### config.mk
export PLATFORM = ihp-sg13g2
export DESIGN_NAME = debounce_press
export DESIGN_NICKNAME = d
export VERILOG_FILES = /design/src/rtl/debounce_pkg.sv /design/src/rtl/sat_counter.sv /design/src/rtl/debounce_press.sv
export SDC_FILE = /design/constraint.sdc
export NUM_CORES = 1
export LEC_CHECK = 0
export BUFFER_PORTS_ARGS = -buffer_cell sg13g2_buf_2
export CORE_AREA = 17 17 80 83
export DETAILED_ROUTE_END_ITERATION = 16
export DIE_AREA = 0 0 97 100
export PLACE_DENSITY = 0.52
export SYNTH_ARGS = -nofsm -noshare
export SYNTH_HDL_FRONTEND = slang
export SYNTH_SLANG_ARGS = --single-unit
### constraint.sdc
create_clock -name clk -period 1 [get_ports clk]
set_input_delay 0.15 -clock clk [delete_from_list [all_inputs] [get_ports clk]]
set_output_delay 0.15 -clock clk [all_outputs]
set_load 0.03 [all_outputs]
### src/rtl/debounce_pkg.sv
// Shared types and width helper for the button debounce / press classifier.
package debounce_pkg;

    typedef enum logic [1:0] {
        IDLE,
        PRESSED,
        LONG_HELD
    } press_state_t;

    function automatic int cnt_w(input int max_val);
        return $clog2(max_val + 1);
    endfunction

endpackage

### src/rtl/sat_counter.sv
// Saturating up-counter with synchronous clear; clear has priority over enable.
module sat_counter
    import debounce_pkg::*;
#(
    parameter int MAX = 4,
    parameter int W   = cnt_w(MAX)
) (
    input  logic         clk,
    input  logic         rst,
    input  logic         clr,
    input  logic         en,
    output logic [W-1:0] count,
    output logic         at_max
);

    logic [W-1:0] count_q;
    logic [W-1:0] count_d;

    assign at_max = (count_q == W'(MAX));
    assign count  = count_q;

    always_comb begin
        count_d = count_q;
        if (clr) begin
            count_d = '0;
        end else if (en && !at_max) begin
            count_d = count_q + W'(1);
        end
    end

    always_ff @(posedge clk or posedge rst) begin
        if (rst) begin
            count_q <= '0;
        end else begin
            count_q <= count_d;
        end
    end

endmodule

### src/rtl/debounce_press.sv
// Debounces a synchronized button level and classifies each press as
// short (pulse on release) or long (pulse once the hold time is reached).
module debounce_press
    import debounce_pkg::*;
#(
    parameter int DEBOUNCE_CYCLES = 4,
    parameter int LONG_CYCLES     = 16
) (
    input  logic clk,
    input  logic rst,
    input  logic in,
    output logic level,
    output logic short_press,
    output logic long_press
);

    localparam int DEB_W  = cnt_w(DEBOUNCE_CYCLES);
    localparam int HOLD_W = cnt_w(LONG_CYCLES);

    logic              level_q;
    logic              level_d;
    logic              short_press_q;
    logic              long_press_q;
    press_state_t      state_q;

    logic [DEB_W-1:0]  deb_cnt;
    logic              deb_at_max;
    logic [HOLD_W-1:0] hold_cnt;
    logic              hold_at_max;

    logic differ;
    logic toggle;
    logic rise;
    logic fall;
    logic reach;

    always_comb begin
        differ  = (in != level_q);
        toggle  = differ && (deb_cnt == DEB_W'(DEBOUNCE_CYCLES - 1));
        rise    = toggle && !level_q;
        fall    = toggle && level_q;
        // Hold count becomes LONG_CYCLES on this edge; a same-edge fall wins.
        reach   = level_q && !fall && !hold_at_max &&
                  (hold_cnt == HOLD_W'(LONG_CYCLES - 1));
        level_d = level_q ^ toggle;
    end

    sat_counter #(
        .MAX (DEBOUNCE_CYCLES),
        .W   (DEB_W)
    ) u_deb_cnt (
        .clk    (clk),
        .rst    (rst),
        .clr    (!differ || toggle),
        .en     (differ && !deb_at_max),
        .count  (deb_cnt),
        .at_max (deb_at_max)
    );

    sat_counter #(
        .MAX (LONG_CYCLES),
        .W   (HOLD_W)
    ) u_hold_cnt (
        .clk    (clk),
        .rst    (rst),
        .clr    (rise),
        .en     (level_q),
        .count  (hold_cnt),
        .at_max (hold_at_max)
    );

    always_ff @(posedge clk or posedge rst) begin
        if (rst) begin
            level_q <= 1'b0;
        end else begin
            level_q <= level_d;
        end
    end

    always_ff @(posedge clk or posedge rst) begin
        if (rst) begin
            state_q       <= IDLE;
            short_press_q <= 1'b0;
            long_press_q  <= 1'b0;
        end else begin
            short_press_q <= 1'b0;
            long_press_q  <= 1'b0;
            case (state_q)
                IDLE: begin
                    if (rise) begin
                        state_q <= PRESSED;
                    end
                end
                PRESSED: begin
                    if (fall) begin
                        short_press_q <= 1'b1;
                        state_q       <= IDLE;
                    end else if (reach) begin
                        long_press_q <= 1'b1;
                        state_q      <= LONG_HELD;
                    end
                end
                LONG_HELD: begin
                    if (fall) begin
                        state_q <= IDLE;
                    end
                end
                default: begin
                    state_q <= IDLE;
                end
            endcase
        end
    end

    assign level       = level_q;
    assign short_press = short_press_q;
    assign long_press  = long_press_q;

endmodule
Word-level counts from Yosys, hierarchy flattened
Cells that the tools add are included.
{"block": "totals", "wordCells": 52, "inputBits": 3, "output_inout_bits": 3, "regBits": 13}
{"block": "classes", "mux": 14, "n_reduce_logical": 19, "bitwise_logic": 1, "n_eq_ne": 10, "add_sub_neg": 2}
{"operator": "5-bit 2-to-1 mux", "count": 2}
{"operator": "1-bit logical AND", "count": 9}
{"operator": "2-bit 2-to-1 mux", "count": 4}
{"operator": "3-bit 2-to-1 mux", "count": 2}
{"operator": "2-bit case mux with 3 select lines", "count": 1}
{"operator": "5-bit by 1-bit adder with 5-bit output (second input constant)", "count": 1}
{"operator": "5-bit by 4-bit == test with 1-bit output (second input constant)", "count": 1}
{"operator": "5-bit == test (second input constant)", "count": 1}
{"operator": "1-bit logical NOT", "count": 5}
{"operator": "1-bit 2-to-1 mux", "count": 5}
{"operator": "2-bit != test (second input constant)", "count": 2}
{"operator": "2-bit nonzero test", "count": 2}
{"operator": "3-bit by 1-bit adder with 3-bit output (second input constant)", "count": 1}
{"operator": "3-bit by 2-bit == test with 1-bit output (second input constant)", "count": 1}
{"operator": "3-bit == test (second input constant)", "count": 1}
{"operator": "3-bit != test (second input constant)", "count": 1}
{"operator": "3-bit AND reduction", "count": 1}
{"operator": "2-bit by 1-bit == test with 1-bit output (second input constant)", "count": 1}
{"operator": "2-bit == test (second input constant)", "count": 1}
{"operator": "2-bit logical NOT", "count": 1}
{"operator": "1-bit logical OR", "count": 1}
{"operator": "1-bit != test", "count": 1}
{"operator": "1-bit bitwise XOR", "count": 1}

Longest topological paths before layout
{"block": "depth", "ltp_word": 10, "mapped_depth": 5, "ltp_nobuf": 4}

Modules after synthesis
From an unflattened synthesis, not the netlist that was laid out.
{"block": "unflattened", "hier_cells": 71, "hier_area_um2": 1179.4}
{"module": "debounce_press", "area_per_inst_um2": 462.7, "seq_area_each_um2": 244.9, "instances": 1, "cells_per_inst": 29}
{"module": "sat_counter at u_hold_cnt", "area_per_inst_um2": 457.2, "seq_area_each_um2": 244.9, "instances": 1, "cells_per_inst": 27}
{"module": "sat_counter at u_deb_cnt", "area_per_inst_um2": 259.5, "seq_area_each_um2": 147.0, "instances": 1, "cells_per_inst": 15}

Worst setup path after synthesis
Ideal clock, no wire load.
{"block": "synth_path", "kind": "register -> register", "startpoint": "register level_q, in the netlist level", "endpoint": "register state_q[0]", "setup_time_ns": 0.119, "path_buffers": 1, "path_stages_with_launch": 5, "path_slack_ns": 0.060, "arrival_ns": 0.822, "cell_sequence": "dfrbpq_1 > buf_8 > nand3_1 > or4_1 > a21o_1"}
{"block": "synth_via", "elab_chain_len": 9, "word_cells_on_any_way": 15}
{"element": "from (decl)", "line": "debounce_press.sv:20", "rtl": "logic level_q;"}
{"element": "from (signal assigned)", "line": "debounce_press.sv:76", "rtl": "level_q <= level_d;"}
{"element": "1-bit != test", "line": "debounce_press.sv:38", "rtl": "differ = (in != level_q);"}
{"element": "1-bit logical AND", "line": "debounce_press.sv:39", "rtl": "toggle = differ && (deb_cnt == DEB_W'(DEBOUNCE_CYCLES - 1));"}
{"element": "1-bit logical AND", "line": "debounce_press.sv:41", "rtl": "fall = toggle && level_q;"}
{"element": "1-bit logical NOT", "line": "debounce_press.sv:43", "rtl": "reach = level_q && !fall && !hold_at_max &&"}
{"element": "1-bit logical AND (3 in series)", "line": "debounce_press.sv:43"}
{"element": "3-bit != test (no line)"}
{"element": "3-bit AND reduction (no line)"}
{"element": "to (signal assigned)", "line": "debounce_press.sv:82", "rtl": "state_q <= IDLE;"}
{"element": "to (signal assigned)", "line": "debounce_press.sv:91", "rtl": "state_q <= PRESSED;"}
{"element": "to (signal assigned)", "line": "debounce_press.sv:97", "rtl": "state_q <= IDLE;"}
{"element": "to (decl)", "line": "debounce_press.sv:24", "rtl": "press_state_t state_q;"}
Parallel ways exist; a longest one is shown, timed or not.
A chain may end at the register's enable or synchronous reset.

Worst setup path in the final report
Same ends and word-level chain as after synthesis.

==> results.toml <==
[status]
status = "completed"

[setup_path]
critPathLaunchType = "flip-flop"
crit_arrival_ns = 0.94
reg2reg_slack_ns = 0.12
reg2reg_depth = 3
startpoint = "level$_DFF_PP0_"
worst_ep_required_time_ns = 1.06
path_class = "flip-flop to flip-flop"
path_max_fanout = 8
worstReg2RegEnd = "state_q[0]$_DFFE_PP0P_"
crit_path_end_kind = "flip-flop"
timing.rr.start = "level$_DFF_PP0_"

[timing]
rsz0062_at_grt = "false"
fin_skew_ns = 0.00630
slew_headroom = 0.919
hold_ws_ns = 0.215
fin_crit_sh = 0.878
hold_viol = 0
period_minus_slack_ns = 0.878
fmax_mhz = 1140
drv_fanout = 0
maxSlewViolCount = 0
worst_pin_slew_ns = 0.203
fin_setup_tns_ns = 0
setup_viol = 0

[final_layout]
fin_util = 0.316
instances_no_fill = 69
syn_to_final_growth_pct = 7.52
finalNetCount = 73
antennaDiodeCount = 0
drive_gt1_frac = 0.188

[synth]
synth_top_cell_area_share = 0.574
ys_seq_area_frac = 0.574
ys.flop_type = "dfrbpq_1"
synthCells = 58
syn_area_per_cell_sq_um = 19.1
yosysUniqueCellTypes = 22
ys_ff_latch = 13
syn-num-nets = 61
synth_area_leaders = "dfrbpq_1 57%, nor2_1 7.2%, xnor2_1 3.9%"
synth_warnings = 1
synth_top_area_cell = "dfrbpq_1"
synth_area_sq_mm = 0.00111

[clocking]
postCtsHoldBufs = 0
h-tree-depth = 1
clk_path_buf_depth = 2
postCtsSetupBuffers = 0
cts_tree = "built"
clock_sinks = 13
clock_latency_ns = 0.17
cts_resized = 0
ctsRootBufferMaster = "buf_2"
numCtsBuffers = 3
clk_pin_slew_worst_paths_ns = 0.07

[routing]
first_iter_violations = 28
antenna_left = 0
drc = 0
post_drt_wl_per_cell_microns = 21.0
dr_total_vias = 389
wl_microns = 1450
viasPerCell = 5.64
first_pass_iters = 3

[die]
die_area_sq_mm = 0.00970
die_height_microns = 100
n_tap_cell = 0
core_area_sq_mm = 0.00377
start_util = 0.294
die_w_microns = 97
fp-row-count = 16
pin_count = 6

[global_routing]
grt_pass1_vias = 452
grt_max_degree = 9
grtUsageTotal = 0.0248
antenna_found_initial = 0
grt_first_pass_wirelength_microns = 2510
grt-ovfl-total = 0

[hold_path]
worstHoldStart = "in"
hold_depth = 2
whs_endpoint = "level$_DFF_PP0_"
hp-class = "input port to flip-flop"

[placed_design]
dp.cells = 65
port-buffer-count = 5
hpwl_microns = 1110
place.gp.congestion = 0.456

[power_and_ir_drop]
irDropWorstVdd_mv = 4.08
p_per_area_mw_per_mm2 = 1290
power.leakage_nw = 164

[flow_run]
drv_cap = 0
where the power goes:
part / switching (mW) / internal, mW / total [mW]
sequential: 0.111 / 0.938 / 1.05
combinational: 0.155 / 0.171 / 0.326
clock: 0.100 / 0.0633 / 0.164
total: 0.367 / 1.17 / 1.54
layout by cell type, fill, tap and decap left out, drive strengths merged, types with 2 or more instances in the layout:
cell and count:
nor3 2, a21oi 2, xnor2 3, inv 4
nand2 5, nand2b 3, a21o 2, buf 11
dfrbpq 13, or4 2, xor2 3, nor2 11
synth_stat cells, types with 2 or more instances:
| cell type | n |
|---|---|
| a21o_1 | 2 |
| a21oi_1 | 2 |
| dfrbpq_1 | 13 |
| inv_1 | 3 |
| nand2_1 | 4 |
| nand2b_1 | 3 |
| nor2_1 | 11 |
| or4_1 | 2 |
| xnor2_1 | 3 |
| xor2_1 | 3 |
logic make-up after synthesis:
group,after synthesis,synth area share
AOI/OAI and AO/OA,5,0.0474
xor gates and xnor gates,6,0.0784
buffers and inverters,4,0.0359
DFF,13,0.574
muxes,1,0.0180
and+or+nand+nor,29,0.247
worst max-delay path, stage by stage (launching register included):
cell and delay (ns):
dfrbpq_1 0.27, nand3_1 0.16, or4_1 0.22, a21o_1 0.12
metrics by stage:
step | worst slack [ns] | total power, mW | instance area, sq um
after floorplan | 0.0596 | 1.34 | 1110
after global placement | 0.171 | 1.39 | 1160
after detailed placement | 0.147 | 1.40 | 1160
after CTS | 0.114 | 1.56 | 1190
after global routing | 0.0278 | 1.64 | 1190
final | 0.122 | 1.54 | 1190
per-layer routing:
| metal | wire [microns] | share of wire | GRT usage |
|---|---|---|---|
| Metal4 | 0 | 0 | 0 |
| Metal2 | 804 | 0.55 | 0.0645 |
| Metal3 | 646 | 0.45 | 0.0387 |
| Metal5 | 0 | 0 | 0 |
state kept, by name, indices dropped and copies added (netlist names):
register          flops
level                 1
long_press            1
short_press           1
state_q               2
u_deb_cnt.count       3
u_hold_cnt.count      5
cell type report:
type / instances / area (sq um)
fillers: 256 / 2580
flip-flops and latches: 13 / 637
multi-input cells: 41 / 434
repair buffers: 8 / 74.4
clock buffers: 3 / 27.2
inverters: 3 / 16.3
clock inverters: 1 / 5.44
worst max-delay path by stage:
stage | endpoint | slack (ns) | cells past startpoint
after global routing | state_q[1]$_DFFE_PP0P_ | 0.03 | 3
final | state_q[0]$_DFFE_PP0P_ | 0.12 | 3
after detailed placement | state_q[0]$_DFFE_PP0P_ | 0.15 | 3
after floorplan | state_q[0]$_DFFE_PP0P_ | 0.06 | 4
after global placement | state_q[0]$_DFFE_PP0P_ | 0.17 | 3
after CTS | state_q[0]$_DFFE_PP0P_ | 0.11 | 3
Power figures use the tool's default switching activity.
